`config.mk`:
```
export PLATFORM = ihp-sg13g2
export DESIGN_NAME = alu_issue_ctrl
export DESIGN_NICKNAME = d
export VERILOG_FILES = /design/src/rtl/alu_pkg.sv /design/src/rtl/alu_ctrl_decode.sv /design/src/rtl/alu_issue_ctrl.sv
export SDC_FILE = /design/constraint.sdc
export NUM_CORES = 1
export LEC_CHECK = 0
export CELL_PAD_IN_SITES_DETAIL_PLACEMENT = 0
export CELL_PAD_IN_SITES_GLOBAL_PLACEMENT = 1
export CORE_ASPECT_RATIO = 0.6
export CORE_MARGIN = 24
export CORE_UTILIZATION = 30
export DETAILED_ROUTE_END_ITERATION = 8
export DONT_BUFFER_PORTS = 1
export HOLD_SLACK_MARGIN = 0.15
export PLACE_DENSITY = 0.6
export SYNTH_ARGS = -nofsm -noshare
export SYNTH_HDL_FRONTEND = slang
export SYNTH_SLANG_ARGS = --single-unit
```
`constraint.sdc`:
```
create_clock -name clk -period 4.1 [get_ports clk]
set_clock_uncertainty 0.2 [all_clocks]
set_input_delay 0.205 -clock clk [delete_from_list [all_inputs] [get_ports clk]]
set_output_delay 0.205 -clock clk [all_outputs]
set_load 0.01 [all_outputs]
```
`src/rtl/alu_pkg.sv`:
```
// Shared definitions for the ALU issue front end.
// Contents: opcodes, ALU ctrl codes, FSM states and the latency-class helper.
package alu_pkg;

    localparam logic [6:0] OP_R = 7'b0110011;
    localparam logic [6:0] OP_I = 7'b0010011;

    localparam logic [4:0] ALU_ADD    = 5'd0;
    localparam logic [4:0] ALU_SLL    = 5'd1;
    localparam logic [4:0] ALU_SLT    = 5'd2;
    localparam logic [4:0] ALU_SLTU   = 5'd3;
    localparam logic [4:0] ALU_XOR    = 5'd4;
    localparam logic [4:0] ALU_SRL    = 5'd5;
    localparam logic [4:0] ALU_OR     = 5'd6;
    localparam logic [4:0] ALU_AND    = 5'd7;
    localparam logic [4:0] ALU_MUL    = 5'd8;
    localparam logic [4:0] ALU_MULH   = 5'd9;
    localparam logic [4:0] ALU_MULHSU = 5'd10;
    localparam logic [4:0] ALU_MULHU  = 5'd11;
    localparam logic [4:0] ALU_DIV    = 5'd12;
    localparam logic [4:0] ALU_DIVU   = 5'd13;
    localparam logic [4:0] ALU_REM    = 5'd14;
    localparam logic [4:0] ALU_REMU   = 5'd15;
    localparam logic [4:0] ALU_SUB    = 5'd16;
    localparam logic [4:0] ALU_SRA    = 5'd21;

    typedef enum logic [1:0] {
        ST_IDLE = 2'd0,
        ST_EXEC = 2'd1,
        ST_DONE = 2'd2
    } state_t;

    typedef enum logic [1:0] {
        LAT_CLASS_I = 2'd0,
        LAT_CLASS_M = 2'd1,
        LAT_CLASS_D = 2'd2
    } lat_class_t;

    // ctrl[3] separates RV32I from M-extension ops; ctrl[2] then separates mul from div/rem
    function automatic lat_class_t lat_class_sel(input logic [4:0] ctrl);
        if (!ctrl[3]) begin
            return LAT_CLASS_I;
        end else if (!ctrl[2]) begin
            return LAT_CLASS_M;
        end else begin
            return LAT_CLASS_D;
        end
    endfunction

endpackage

```
`src/rtl/alu_ctrl_decode.sv`:
```
// Combinational decode of an RV32I/M R/I-type ALU instruction into the
// ALU ctrl code, operand select, immediate, rd, legality and latency class.
module alu_ctrl_decode
    import alu_pkg::*;
(
    input  logic [31:0] inst,
    output logic [4:0]  ctrl,
    output logic        use_imm,
    output logic [31:0] imm,
    output logic [4:0]  rd,
    output logic        illegal,
    output lat_class_t  lat_class
);

    logic [6:0] opcode_s;
    logic [6:0] f7_s;
    logic [2:0] f3_s;
    logic       fmt_illegal_s;
    logic       slt_s;

    assign opcode_s = inst[6:0];
    assign f7_s     = inst[31:25];
    assign f3_s     = inst[14:12];
    assign rd       = inst[11:7];
    assign imm      = {{20{inst[31]}}, inst[31:20]};

    // Field checks per format; the ALU has no slt/sltu, so those encodings are rejected after
    always_comb begin
        ctrl          = 5'd0;
        use_imm       = 1'b0;
        fmt_illegal_s = 1'b1;
        case (opcode_s)
            OP_R: begin
                ctrl = {f7_s[5], f7_s[0], f3_s};
                case (f7_s)
                    7'b0000000, 7'b0000001: fmt_illegal_s = 1'b0;
                    7'b0100000: fmt_illegal_s = !((f3_s == 3'b000) || (f3_s == 3'b101));
                    default:    fmt_illegal_s = 1'b1;
                endcase
            end
            OP_I: begin
                use_imm = 1'b1;
                ctrl    = {((f3_s == 3'b101) ? inst[30] : 1'b0), 1'b0, f3_s};
                case (f3_s)
                    3'b001:  fmt_illegal_s = (f7_s != 7'b0000000);
                    3'b101:  fmt_illegal_s = !((f7_s == 7'b0000000) || (f7_s == 7'b0100000));
                    default: fmt_illegal_s = 1'b0;
                endcase
            end
            default: begin
                ctrl          = 5'd0;
                fmt_illegal_s = 1'b1;
            end
        endcase
    end

    assign slt_s     = !ctrl[3] && ((f3_s == 3'b010) || (f3_s == 3'b011));
    assign illegal   = fmt_illegal_s | slt_s;
    assign lat_class = lat_class_sel(ctrl);

endmodule

```
`src/rtl/alu_issue_ctrl.sv`:
```
// Single-issue sequencer in front of a multi-cycle ALU: decode, hold operands for the op latency, capture, hand off.
// Optional build macro ALU_ISSUE_PERF_EN adds retired-op and stall counters.
module alu_issue_ctrl
    import alu_pkg::*;
#(
    parameter int LAT_I = 1,
    parameter int LAT_M = 2,
    parameter int LAT_D = 33
) (
    input  logic        clk,
    input  logic        rst,
    input  logic        in_valid,
    output logic        in_ready,
    input  logic [31:0] in_inst,
    input  logic [31:0] in_rs1,
    input  logic [31:0] in_rs2,
    output logic [31:0] alu_a,
    output logic [31:0] alu_b,
    output logic [4:0]  alu_ctrl,
    input  logic [31:0] alu_y,
    input  logic        alu_cout,
    output logic        out_valid,
    input  logic        out_ready,
    output logic [31:0] out_result,
    output logic        out_cout,
    output logic [4:0]  out_rd,
    output logic        out_illegal
`ifdef ALU_ISSUE_PERF_EN
    ,
    output logic [31:0] perf_ops,
    output logic [31:0] perf_stall
`endif
);

    localparam int LAT_MAX = (LAT_D > LAT_M) ? ((LAT_D > LAT_I) ? LAT_D : LAT_I)
                                             : ((LAT_M > LAT_I) ? LAT_M : LAT_I);
    localparam int CW = $clog2(LAT_MAX + 1);

    state_t       state_r;
    state_t       state_nxt_s;
    logic [CW-1:0] cnt_r;
    logic [CW-1:0] lat_load_s;

    logic [4:0]   dec_ctrl_s;
    logic         dec_use_imm_s;
    logic [31:0]  dec_imm_s;
    logic [4:0]   dec_rd_s;
    logic         dec_illegal_s;
    lat_class_t   dec_lat_class_s;

    logic [31:0]  alu_a_r;
    logic [31:0]  alu_b_r;
    logic [4:0]   alu_ctrl_r;
    logic [31:0]  out_result_r;
    logic         out_cout_r;
    logic [4:0]   out_rd_r;
    logic         out_illegal_r;
    logic         accept_s;
    logic         retire_s;

    alu_ctrl_decode u_decode (
        .inst      (in_inst),
        .ctrl      (dec_ctrl_s),
        .use_imm   (dec_use_imm_s),
        .imm       (dec_imm_s),
        .rd        (dec_rd_s),
        .illegal   (dec_illegal_s),
        .lat_class (dec_lat_class_s)
    );

    // Latency to load at accept; the counter then runs down to zero before the capture edge
    always_comb begin
        case (dec_lat_class_s)
            LAT_CLASS_I: lat_load_s = CW'(LAT_I);
            LAT_CLASS_M: lat_load_s = CW'(LAT_M);
            LAT_CLASS_D: lat_load_s = CW'(LAT_D);
            default:     lat_load_s = CW'(LAT_I);
        endcase
    end

    // FSM state register
    always_ff @(posedge clk or posedge rst) begin
        if (rst) begin
            state_r <= ST_IDLE;
        end else begin
            state_r <= state_nxt_s;
        end
    end

    // FSM next-state logic
    always_comb begin
        state_nxt_s = state_r;
        case (state_r)
            ST_IDLE: begin
                if (in_valid) begin
                    state_nxt_s = dec_illegal_s ? ST_DONE : ST_EXEC;
                end else begin
                    state_nxt_s = ST_IDLE;
                end
            end
            ST_EXEC: begin
                if (cnt_r == '0) begin
                    state_nxt_s = ST_DONE;
                end else begin
                    state_nxt_s = ST_EXEC;
                end
            end
            ST_DONE: begin
                if (out_ready) begin
                    state_nxt_s = ST_IDLE;
                end else begin
                    state_nxt_s = ST_DONE;
                end
            end
            default: state_nxt_s = ST_IDLE;
        endcase
    end

    // FSM outputs: handshake flags are pure state decodes of the state register
    always_comb begin
        in_ready  = 1'b0;
        out_valid = 1'b0;
        case (state_r)
            ST_IDLE: in_ready  = 1'b1;
            ST_EXEC: in_ready  = 1'b0;
            ST_DONE: out_valid = 1'b1;
            default: in_ready  = 1'b0;
        endcase
    end

    assign accept_s = (state_r == ST_IDLE) && in_valid;
    assign retire_s = (state_r == ST_DONE) && out_ready;

    // Operand/ctrl hold registers, latency counter and result capture
    always_ff @(posedge clk or posedge rst) begin
        if (rst) begin
            cnt_r         <= '0;
            alu_a_r       <= 32'd0;
            alu_b_r       <= 32'd0;
            alu_ctrl_r    <= 5'd0;
            out_result_r  <= 32'd0;
            out_cout_r    <= 1'b0;
            out_rd_r      <= 5'd0;
            out_illegal_r <= 1'b0;
        end else if (accept_s) begin
            out_rd_r      <= dec_rd_s;
            out_illegal_r <= dec_illegal_s;
            if (dec_illegal_s) begin
                out_result_r <= 32'd0;
                out_cout_r   <= 1'b0;
            end else begin
                alu_a_r    <= in_rs1;
                alu_b_r    <= dec_use_imm_s ? dec_imm_s : in_rs2;
                alu_ctrl_r <= dec_ctrl_s;
                cnt_r      <= lat_load_s;
            end
        end else if (state_r == ST_EXEC) begin
            if (cnt_r == '0) begin
                out_result_r <= alu_y;
                out_cout_r   <= alu_cout;
            end else begin
                cnt_r <= cnt_r - CW'(1);
            end
        end else begin
            cnt_r <= cnt_r;
        end
    end

    assign alu_a       = alu_a_r;
    assign alu_b       = alu_b_r;
    assign alu_ctrl    = alu_ctrl_r;
    assign out_result  = out_result_r;
    assign out_cout    = out_cout_r;
    assign out_rd      = out_rd_r;
    assign out_illegal = out_illegal_r;

`ifdef ALU_ISSUE_PERF_EN
    logic [31:0] perf_ops_r;
    logic [31:0] perf_stall_r;

    // Retired legal ops and back-pressure cycles, both wrapping
    always_ff @(posedge clk or posedge rst) begin
        if (rst) begin
            perf_ops_r   <= 32'd0;
            perf_stall_r <= 32'd0;
        end else begin
            if (retire_s && !out_illegal_r) begin
                perf_ops_r <= perf_ops_r + 32'd1;
            end else begin
                perf_ops_r <= perf_ops_r;
            end
            if ((state_r == ST_DONE) && !out_ready) begin
                perf_stall_r <= perf_stall_r + 32'd1;
            end else begin
                perf_stall_r <= perf_stall_r;
            end
        end
    end

    assign perf_ops   = perf_ops_r;
    assign perf_stall = perf_stall_r;
`else
    logic unused_s;
    assign unused_s = retire_s;
`endif

endmodule

```
After elaboration in Yosys (flattened, before gate mapping) --
Cells that the tools add are included.
Word-level totals: bits in registers 116, logic and storage cells 75, output and inout bits 110, bits of input ports 133
Operators by class: bitwise logic cells 2, mux-type cells 29, add/sub/neg operators 1, reductions and logical operators 19, equality and inequality tests 15
Operators by type and width (number):
- $mux 32 | 5
- $mux 6 | 4
- $eq 7x6->1 const B | 2
- $mux 2 | 6
- $pmux 6 s2 | 1
- $pmux 5 s2 | 1
- $mux 1 | 8
- $eq 7x1->1 const B | 1
- $eq 7x5->1 const B | 1
- $logic_not 7->1 | 1
- $reduce_bool 7->1 | 1
- $eq 3x2->1 const B | 2
- $logic_not 6->1 | 1
- $ne 2x2->1 const B | 3
- $pmux 1 s2 | 3
- $pmux 2 s3 | 1
- $reduce_and 3->1 | 2
- $sub 6x1->6 const B | 1
- $eq 2x1->1 const B | 2
- $eq 2x2->1 const B | 2
- $reduce_bool 2->1 | 2
- $eq 3x1->1 const B | 1
- $eq 3x3->1 const B | 1
- $logic_not 1->1 | 3
- 8 further kinds | 11

Logic depth before layout (Yosys ltp) --
Gate-level depths: netlist of run 1.
depth in word-level cells 9, depth in mapped cells 9, depth with buffers taken out 6

Cells and area by module --
Synthesis of run 1 repeated with hierarchy kept, for this count alone.
Unflattened totals: cell total of the unflattened synthesis 534, area total of the unflattened synthesis 9705.0 um2
By module, submodules not included:
- alu_issue_ctrl | sequential area each 5682.7 um2, cells each 469, times used 1, area an instance 9169.8 um2
- alu_ctrl_decode | sequential area each 0.0 um2, cells each 65, times used 1, area an instance 535.2 um2

Worst setup path after synthesis of run 1 --
Ideal clock, no wire load.
kind input to register, start input port in_inst[1], end register alu_a_r[0] (netlist: alu_a[0]), data arrival time 1.145 ns, stages on the path 8, setup time 0.122 ns, buffers on the path 3, slack 2.633 ns, data required time 3.778 ns, path through and2_1 > and3_1 > buf_8 > and4_2 > and3_1 > buf_8 > buf_16 > mux2_1
On the way: cells in the longest elaborated chain, start to end 7, elaborated cells between the ends (all ways) 9, classes of those cells eq/ne (2); mux (2); bitwise (2); reduce/logical (3)
Ends and longest elaborated chain:
- start: declaration | line alu_issue_ctrl.sv:14 | input logic [31:0] in_inst,
- $eq 7x5->1 or $eq 7x6->1 (tied branches) | line alu_ctrl_decode.sv:32 | case (opcode_s)
- $pmux 5 s2 | line alu_ctrl_decode.sv:32
- $logic_not 1->1 | line alu_ctrl_decode.sv:57 | assign slt_s = !ctrl[3] && ((f3_s == 3'b010) || (f3_s == 3'b011));
- $logic_and 1x1->1 | line alu_ctrl_decode.sv:57
- $or 1x1->1 (*) | line alu_ctrl_decode.sv:58 | assign illegal = fmt_illegal_s | slt_s;
- $not 1->1 (no line) (*)
- $reduce_and 2->1 (no line) (*)
- end signal: assignment | line alu_issue_ctrl.sv:152 | alu_a_r <= in_rs1;
- end: declaration | line alu_issue_ctrl.sv:51 | logic [31:0] alu_a_r;
Every way passes the cells marked *; elsewhere a longest branch is shown, timed or not. A chain may end at the register's enable or synchronous reset.

Worst setup path after layout of run 1 --
start register cnt_r[1], end register out_result_r[2] (netlist: out_result[2])
On the way: cells in the longest elaborated chain, start to end 3
Ends and longest elaborated chain:
- start: declaration | line alu_issue_ctrl.sv:41 | logic [CW-1:0] cnt_r;
- start signal: assignment | line alu_issue_ctrl.sv:155 | cnt_r <= lat_load_s;
- start signal: assignment | line alu_issue_ctrl.sv:162 | cnt_r <= cnt_r - CW'(1);
- start signal: assignment | line alu_issue_ctrl.sv:165 | cnt_r <= cnt_r;
- $logic_not 6->1 | line alu_issue_ctrl.sv:158 | if (cnt_r == '0) begin
- $reduce_bool 2->1 (no line)
- $reduce_and 3->1 (no line)
- end signal: assignment | line alu_issue_ctrl.sv:159 | out_result_r <= alu_y;
- end: declaration | line alu_issue_ctrl.sv:54 | logic [31:0] out_result_r;
Every way passes these cells.

==> results.txt, run 1 <==
Shortest period the worst path allows: 2.60 ns
# port buffers: 0
Initial antenna violation count: 0
Vias per cell: 5.95
Maximum vdd drop: 2690 uV
Number of CTS-inserted buffers: 49
Slew Viols, Final: 0
Crit path max fanout: 8
Simple-Gate Fraction of Synth Area: 12.1%
Max-fanout violation count: 1
Count leader, synth: dfrbpq_1
I/O pin count: 243
Post-Synthesis Cells: 481
Area grow syn2layout: 57.4%
Die Wd: 276 um
Worst hold start: alu_b[9]
Crit path kind: flop to flop
Initial drt markers: 308
CORE AREA: 30,200 sq um
Die Y: 185 um
First-pass GRT wire length: 36,400 um
Reg2reg start: cnt_r[1]
GPL Wtd Cong: 0.572
TNS Setup: 0 ns
Post-layout util: 49.0%
Status: finished with violations
# Max-Cap Violations: 0
Static Leakage: 1120 nW
Via Count: 4,821
CP Launch Point: cnt_r[1]
Total track usage: 6.38%
Dpl ws: 1.99 ns
TritonCTS clock tree: built
Worst hold stages: 2
Critical Path End: out_result[2]
Vias in the first global route: 4,542
Nets: 933
Nature of the critical path endpoint: flop
Worst-margin pin slew: 0.337 ns
Routed len/inst: 34.7 um
Post-CTS Setup Bufs: 0
Clock sinks: 116
CTS Hold Bufs: 114
CTS Buffer Depth: 3
Post-DP HPWL: 18,700 um
Compound-Gate Fraction of Synth Area: 12.3%
Routed WL: 28,100 um
Final hold violations: 0
Period utilization: 63.3%
Std-Cell Rows: 35
Initial Util: 31.1%
Crit path DAT: 2.64 ns
PD cells: 234 nW/um^2
Syn nets: 614
CTS H-Tree Depth: 5
Root Driver: buf_8
Latest clock arrival within the worst-skew pair: 0.36 ns
# DRC: 0
#FFs+latches synth: 116
Synthesized cell area: 9380 sq um
Mux contribution to synthesized area: 7.16%
Area leader, netlist: dfrbpq_1
Antenna cells: 0
Synth cell count leaders: dfrbpq_1, o21ai_1, nand2_1, a21oi_1, inv_1
Ratio of cells with drive above 1 in the final layout: 6.91%
Largest family of logic cells by synthesized area: compound AO/OA/AOI/OAI gates
Hold/Removal Path Class: flop to flop
Sequential area share after synthesis: 60.6%
Reg2reg end: out_result[2]
Clock slew at reported path FFs: 0.02 ns
Worst Setup Slack, final: 1.50 ns
Mean Syn Cell Area: 19.5 sq um
Antenna Nets Post-Route: 0
Relative slew slack: 86.6%
Xor and xnor fraction of the mapped netlist area: 0%
Top cells by area, synth: dfrbpq_1, mux2_1, o21ai_1
Total gr overflow: 0
Yosys top cell area share: 60.6%
Netlist cell types: 27
Largest net degree at the start of global routing: 17
DR pass1 iterations: 4
Die ar.: 51,100 sq um
Fmax: 0.385 GHz
Worst reg2reg setup slack: 1.50 ns
Synthesis Warnings: 1
Setup-failing EPs final: 0
CP startpoint kind: flop
Worst endpoint required time: 4.15 ns
Predominant post-synthesis flop cell: dfrbpq_1
Failing checks: fanout limit
Worst-case reg-to-reg path depth: 10
RSZ-0062 raised after global routing: no
Post-CTS resize count: 0
N_taps: 0
[cell usage in the layout, fill, tap and decap left out, drive strengths merged]
master       synthesis  final
a21o                 4      4
a21oi               49     49
and2                19     19
and3                 2      2
and4                 1      1
buf                 27    101
dfrbpq             116    116
dlygate4sd3          0    243
inv                 38     50
mux2                37     37
nand2               72     72
nand2b               6      6
nand3                3      3
nand3b               2      2
nand4                2      2
nor2                19     19
nor2b                6      6
nor4                 3      3
o21ai               73     73
or2                  2      2
[sequential cells by signal, summed over array words and instances (netlist names)]
register     count
alu_a           32
alu_b           32
out_result      32
cnt_r            6
alu_ctrl         5
out_rd           5
state_r          2
out_cout         1
out_illegal      1
[routing by layer]
layer | up-vias | routed length (um) | track usage [%]
Metal3 | 114 | 10800 | 9.76
Metal2 | 2350 | 16700 | 16.5
Metal4 | 2 | 612 | 0
Metal5 | - | 9 | 0
Metal1 | 2355 | - | -
[per-stage QoR]
| step | power, mW | cell area (sq um) | instances | hold slack, ns |
|---|---|---|---|---|
| finish | 3.45 | 14800 | 810 | 0.128 |
| global route | 3.55 | 14800 | 810 | 0.151 |
| CTS | 3.39 | 12700 | 681 | -0.246 |
| detailed placement | 1.71 | 9230 | 506 | 0.0931 |
| global placement | 1.71 | 9230 | 506 | 0.0788 |
| floorplan | 1.70 | 9380 | 481 | 0.0675 |
[final cells by class]
type | count | area [sq um]
Fill cell | 1649 | 15400
Sequential cell | 116 | 5680
Timing Repair Buffer | 295 | 4350
Multi-Input combinational cell | 300 | 2970
Clock buffer | 49 | 1500
Inverter | 38 | 207
Clock inverter | 12 | 65.3
[worst max-delay path, cell delays in order, from the launching register on]
cell	delay (ns)
dfrbpq_1	0.22
nor4_2	0.20
nand2_1	0.15
nor2_2	0.18
buf_1	0.22
buf_1	0.18
buf_1	0.18
nand2_1	0.09
dlygate4sd3_1	0.39
o21ai_1	0.06
dlygate4sd3_1	0.41
[power breakdown]
| part | internal (mW) | switching (mW) |
|---|---|---|
| Combinational | 0.133 | 0.0667 |
| Sequential | 1.58 | 0.0325 |
| Clock | 1.16 | 0.471 |
| Total | 2.88 | 0.570 |
[logic make-up after synthesis]
family	Yosys count
and+or+nand+nor	137
buffers and inverters	65
DFF	116
AOI/OAI and AO/OA	126
muxes	37
[worst min-delay path by stage]
stage               slack, ns         to
floorplan                0.07   cnt_r[5]
global placement         0.08   cnt_r[5]
detailed placement       0.09   cnt_r[5]
CTS                     -0.25  out_rd[4]
global route             0.15   alu_b[4]
finish                   0.13   alu_b[9]
Note: power is estimated with default switching activity, not from simulation.
==> run 2: changes to the inputs <==
Settings changed: PLACE_DENSITY 0.6 to 0.62.
Clock period 4.1 ns to 2.1 ns, I/O delays scaled along.
==> run 2 against run 1 <==
Compared with the run above: the flow still finishes with violations (fanout limit); wire length increased by 2.3%; flip-flop and latch count is the same; sequential share of layout area shrank 0.85 points; combinational power grew 110%; utilization is 1.1 points higher; first-iteration DRC count shrank 34%; critical endpoint is now alu_b[25].
==> results.txt, run 2 (same netlist as run 1, synthesis figures left out) <==
Status: finished with violations
Failing checks: fanout limit
Vias in the first global route: 4,575 (+0.73%)
# DRC: 0 (unchanged)
Crit path DAT: 2.06 ns (-0.58 ns)
Antenna Nets Post-Route: 0 (unchanged)
Number of CTS-inserted buffers: 49 (unchanged)
Latest clock arrival within the worst-skew pair: 0.36 ns (about the same)
CP startpoint kind: flop
Final hold violations: 0 (unchanged)
Dpl ws: 0.295 ns (-1.70 ns)
Setup-failing EPs final: 0 (unchanged)
Total track usage: 6.67% (+0.29 points)
Largest net degree at the start of global routing: 17 (unchanged)
Routed WL: 28,800 um (+2.3%)
Max-fanout violation count: 1 (unchanged)
Relative slew slack: 87.0% (+0.42 points)
Slew Viols, Final: 0 (unchanged)
Nature of the critical path endpoint: flop
Footprint of the multi-input gates: 2980 sq um (+0.31%)
Area grow syn2layout: 61.0%
CTS Buffer Depth: 3 (unchanged)
Worst hold start: in_inst[30]
Initial Util: 31.1% (unchanged)
Worst Setup Slack, final: 0.0734 ns (-1.43 ns)
# Max-Cap Violations: 0 (unchanged)
Period utilization: 96.5% (+33 points)
Vias per cell: 5.76 (-3.3%)
Maximum vdd drop: 6590 uV (+150%)
Routed len/inst: 34.6 um (-0.20%)
TritonCTS clock tree: built
Total gr overflow: 0 (unchanged)
Reg2reg start: state_r[1]
Static Leakage: 1100 nW (-0.99%)
Placed Area: 9370 sq um (+1.5%)
Clock sinks: 116 (unchanged)
Hold/Removal Path Class: input port to flop
Root Driver: buf_8
Die Y: 185 um (unchanged)
Worst endpoint required time: 2.14 ns (-2.01 ns)
Crit path max fanout: 8 (unchanged)
Initial drt markers: 203 (-34%)
Die ar.: 51,100 sq um (unchanged)
PD cells: 447 nW/um^2 (+91%)
Fin cells: 830 (+2.5%)
Via Count: 4,777 (-0.91%)
Worst-case reg-to-reg path depth: 10 (unchanged)
Fmax: 0.493 GHz (+28%)
Placed Cells incl. Taps: 515 (+1.8%)
First-pass GRT wire length: 37,700 um (+3.6%)
CORE AREA: 30,200 sq um (unchanged)
I/O pin count: 243 (unchanged)
Die Wd: 276 um (unchanged)
WHS Endpoint: alu_b[15]
N_taps: 0 (unchanged)
Clock slew at reported path FFs: 0.02 ns (about the same)
Reg2reg end: alu_b[25]
Worst hold stages: 6 (+4)
GPL Wtd Cong: 0.587 (+2.6%)
Worst hold slack: 0.115 ns (-0.0132 ns)
Sequential cell area: 5680 sq um (unchanged)
Commonest non-fill, non-tap cells in the layout: dlygate4sd3_1, dfrbpq_1, o21ai_1
Shortest period the worst path allows: 2.03 ns (-0.569 ns)
Std-Cell Rows: 35 (unchanged)
CTS H-Tree Depth: 5 (unchanged)
# port buffers: 0 (unchanged)
Ratio of cells with drive above 1 in the final layout: 8.80% (+1.9 points)
Initial antenna violation count: 0 (unchanged)
Post-layout instance area: 15,100 sq um (+2.3%)
DR pass1 iterations: 4 (unchanged)
Antenna cells: 0 (unchanged)
Post-DP HPWL: 19,200 um (+2.6%)
Worst reg2reg setup slack: 0.07 ns (-1.43 ns)
Crit path kind: flop to flop
Nets: 953 (+2.1%)
Worst-margin pin slew: 0.326 ns (-0.0106 ns)
Commonest non-fill, non-tap cell in the layout: dlygate4sd3_1
Fill count: 1,610 (-2.4%)
run 2: cell types whose count changed in the layout (fill, tap and decap cells not counted), sizes merged:
cell / previous run / this run
buf: 101 / 112
dlygate4sd3: 243 / 252
run 2: cell type report:
| class | count | area share [%] |
|---|---|---|
| clock buffers | 49 | 9.96 |
| clock inverters | 12 | 0.432 |
| inverters | 38 | 1.38 |
| multi-input cells | 300 | 19.7 |
| flip-flops and latches | 116 | 37.6 |
| repair buffers | 315 | 30.9 |
run 2: critical path, cell delays in order (launching register included):
cell           delay (ns)
dfrbpq_1             0.19
nor2_2               0.15
and2_1               0.16
nand3_1              0.08
nand3b_1             0.15
buf_4                0.13
buf_1                0.09
buf_1                0.14
buf_1                0.10
o21ai_1              0.12
dlygate4sd3_1        0.41
run 2: worst max-delay path by stage:
| stage | startpoint | endpoint | slack, ns |
|---|---|---|---|
| floorplan | rst | alu_a[0] | 0.57 |
| global placement | in_inst[31] | alu_a[13] | 0.34 |
| detailed placement | in_inst[31] | out_result[21] | 0.29 |
| CTS | cnt_r[1] | out_result[1] | 0.03 |
| global route | state_r[1] | alu_b[25] | -0.05 |
| finish | state_r[1] | alu_b[25] | 0.07 |
run 2: through the flow:
step	util (%)	power, mW	TNS, ns
floorplan	-	3.30	0
global placement	31.0	3.34	0
detailed placement	31.1	3.35	0
CTS	42.6	6.60	0
global route	50.1	6.96	-0.0661
finish	50.1	6.75	0
run 2: layer usage:
layer | wire (um) | up-vias | share of wire, % | GRT usage (%)
Metal4 | 737 | 0 | 2.6 | 0.0514
Metal3 | 11800 | 94 | 41 | 10.7
Metal2 | 16200 | 2302 | 56 | 16.6
Metal5 | 0 | - | 0 | 0
Metal1 | - | 2381 | - | -
run 2: power breakdown:
part / total (mW) / internal, mW / switching, mW
combinational: 0.420 / 0.283 / 0.137
sequential: 3.16 / 3.09 / 0.0645
clock: 3.17 / 2.27 / 0.897
total: 6.75 / 5.65 / 1.10
run 2: timing repair:
action	CTS	global route
setup buffers	0	2
endpoints found under the setup margin	0	20
hold buffers	117	135
endpoints found under the hold margin	167	119
gates resized for setup	0	10
==> run 3: changes to the inputs <==
--- a/config.mk
+++ b/config.mk
@@ -15,2 +15,3 @@
 export HOLD_SLACK_MARGIN = 0.15
+export MAX_ROUTING_LAYER = Metal4
 export PLACE_DENSITY = 0.62
==> constraint.sdc (replaced) <==
create_clock -name clk -period 2.1 [get_ports clk]
set_clock_uncertainty 0.2 [all_clocks]
set_input_delay 0.21 -clock clk [delete_from_list [all_inputs] [get_ports clk]]
set_output_delay 0.21 -clock clk [all_outputs]
set_load 0.01 [all_outputs]
==> run 3 against run 2 <==
Compared with the run above: the flow still finishes with violations (fanout limit); largest cell class unchanged; combinational power decreased by 6.0%; critical path depth stayed put; sequential power hardly changed; sequential share of layout area grew 1.1 points; critical path type is now input port to flop; final cell count is 3.0% lower; final area fell by 2.7%.
==> results.txt, run 3 (same netlist as run 1, synthesis figures left out) <==
Status: finished with violations
Failing checks: fanout limit
GPL Wtd Cong: 0.735 (+25%)
N_taps: 0 (unchanged)
CP startpoint kind: input port
Power after layout: 6.73 mW (-0.27%)
Maximum vdd drop: 6590 uV (about the same)
Top Family by Delay on Critical Path: buffers and inverters
Root Driver: buf_8
Routed len/inst: 35.0 um (+0.97%)
Placed Cells incl. Taps: 517 (+0.39%)
Area grow syn2layout: 56.6%
Post-DP HPWL: 19,200 um (-0.15%)
Vias per cell: 5.86 (+1.8%)
Ratio of cells with drive above 1 in the final layout: 9.44% (+0.65 points)
DR pass1 iterations: 4 (unchanged)
Total track usage: 9.10% (+2.4 points)
Die ar.: 51,100 sq um (unchanged)
CORE AREA: 30,200 sq um (unchanged)
PD cells: 458 nW/um^2 (+2.5%)
Commonest non-fill, non-tap cell in the layout: dlygate4sd3_1
Shortest period the worst path allows: 2.07 ns (+0.0406 ns)
Initial Util: 31.1% (unchanged)
RSZ-0062 raised after global routing: yes
Nature of the critical path endpoint: flop
Setup-failing EPs final: 0 (unchanged)
Via Count: 4,715 (-1.3%)
Fin cells: 805 (-3.0%)
Worst reg2reg setup slack: 0.06 ns (about the same)
# Max-Cap Violations: 0 (unchanged)
WL Metal2: 15,500 um (-4.6%)
Worst endpoint required time: 2.14 ns (about the same)
Slowest CP cell: dlygate4sd3_1
Crit path max fanout: 8 (unchanged)
Antenna Nets Post-Route: 0 (unchanged)
CTS H-Tree Depth: 5 (unchanged)
Routed wl Metal4: 842 um (+14%)
Hold/Removal Path Class: flop to flop
Initial antenna violation count: 0 (unchanged)
CTS Buffer Depth: 3 (unchanged)
Metal3 WL: 11,900 um (+0.31%)
Period utilization: 98.4% (+1.9 points)
Slew Viols, Final: 0 (unchanged)
Crit path kind: input port to flop
Reg2reg end: out_result[15]
Worst-margin pin slew: 0.315 ns (-0.0109 ns)
I/O pin count: 243 (unchanged)
Max-fanout violation count: 1 (unchanged)
Final hold violations: 0 (unchanged)
Nets: 928 (-2.6%)
# DRC: 0 (unchanged)
# port buffers: 0 (unchanged)
Vias in the first global route: 4,570 (-0.11%)
Critical path, cell by cell: dlygate4sd3_1 > and2_1 > nand2b_1 > and4_2 > and3_2 > buf_8 > buf_4 > buf_4 > mux2_1 > dlygate4sd3_1
Total gr overflow: 0 (unchanged)
Largest net degree at the start of global routing: 17 (unchanged)
Static Leakage: 1120 nW (+1.8%)
Relative slew slack: 87.4% (+0.44 points)
Die Y: 185 um (unchanged)
First-pass GRT wire length: 37,300 um (-1.1%)
Worst-case reg-to-reg path depth: 8 (-2)
Latest clock arrival within the worst-skew pair: 0.36 ns (about the same)
Commonest non-fill, non-tap cells in the layout: dlygate4sd3_1, dfrbpq_1, o21ai_1
Initial drt markers: 240 (+18%)
Critical Path End: alu_a[14]
TritonCTS clock tree: built
Crit. path cell count: 10 (unchanged)
Antenna cells: 0 (unchanged)
Routed WL: 28,200 um (-2.1%)
Reg2reg start: cnt_r[2]
Clock slew at reported path FFs: 0.02 ns (about the same)
Number of CTS-inserted buffers: 49 (unchanged)
CP Launch Point: in_inst[5]
Max stage delay on crit path: 0.37 ns (-0.04 ns)
Crit path DAT: 2.11 ns (+0.05 ns)
Worst Path Buf+Inv: 5 (unchanged)
Clock sinks: 116 (unchanged)
Fill count: 1,625 (+0.93%)
Std-Cell Rows: 35 (unchanged)
Fmax: 0.484 GHz (-2.0%)
Die Wd: 276 um (unchanged)
==> run 3: changes by cell type in the layout (fill, tap and decap cells not counted) <==
cell	previous run	this run
dlygate4sd3_1	252	226
buf_4	3	6
buf_1	50	48
and3_1	2	1
and3_2	0	1
buf_2	6	7
buf_8	37	36
nor2b_1	4	5
nor2b_2	2	1
==> run 3: layout make-up <==
type / instances / area [sq um] / area share, %
Sequential cell: 116 / 5680 / 38.7
Timing Repair Buffer: 290 / 4260 / 29.0
Clock buffer: 49 / 1500 / 10.2
Clock inverter: 12 / 65.3 / 0.445
Inverter: 38 / 209 / 1.42
Multi-Input combinational cell: 300 / 2970 / 20.2
==> run 3: metal layers <==
layer | global-route usage (%) | share of wire [%] | vias up
Metal5 | - | 0 | -
Metal4 | 0 | 3.0 | 0
Metal3 | 10.6 | 42 | 78
Metal2 | 16.3 | 55 | 2300
Metal1 | - | - | 2337
==> run 3: worst min path at each step <==
stage,from,endpoint,slack (ns),depth (start not counted)
3_3_place_gp,cnt_r[5],cnt_r[5],0.08,2
3_5_place_dp,cnt_r[5],cnt_r[5],0.10,2
5_1_grt,alu_b[12],alu_b[12],0.15,2
4_1_cts,in_rs1[25],alu_a[25],-0.24,1
6_report,alu_b[14],alu_b[14],0.13,2
2_1_floorplan,cnt_r[5],cnt_r[5],0.07,2
==> run 3: where the power goes <==
part / total [mW] / internal, mW / switching (mW)
Clock: 3.17 / 2.27 / 0.904
Combinational: 0.395 / 0.261 / 0.134
Sequential: 3.16 / 3.09 / 0.0646
Total: 6.73 / 5.62 / 1.10
==> run 3: per-stage QoR <==
step           worst slack, ns  area [sq um]  util [%]  TNS [ns]  hold WS (ns)
4_1_cts                 0.0125         12900      42.7         0        -0.243
5_1_grt                -0.0510         14700      48.7    -0.112         0.149
3_3_place_gp             0.229          9390      31.1         0        0.0792
3_5_place_dp             0.198          9390      31.1         0         0.102
2_1_floorplan            0.465          9380         -         0        0.0675
6_report                0.0328         14700      48.7         0         0.127
==> run 3: what timing repair did <==
item | 4_1_cts | 5_1_grt
setup buffers | 0 | 1
hold endpoints to repair | 137 | 89
hold buffers | 117 | 109
endpoints found under the setup margin | 0 | 17
resized for setup | 0 | 8
==> run 3: tightest hold or removal path: stages, from the launching register on <==
cell and delay (ns):
dfrbpq_1 0.20, nand2_1 0.05, o21ai_1 0.04
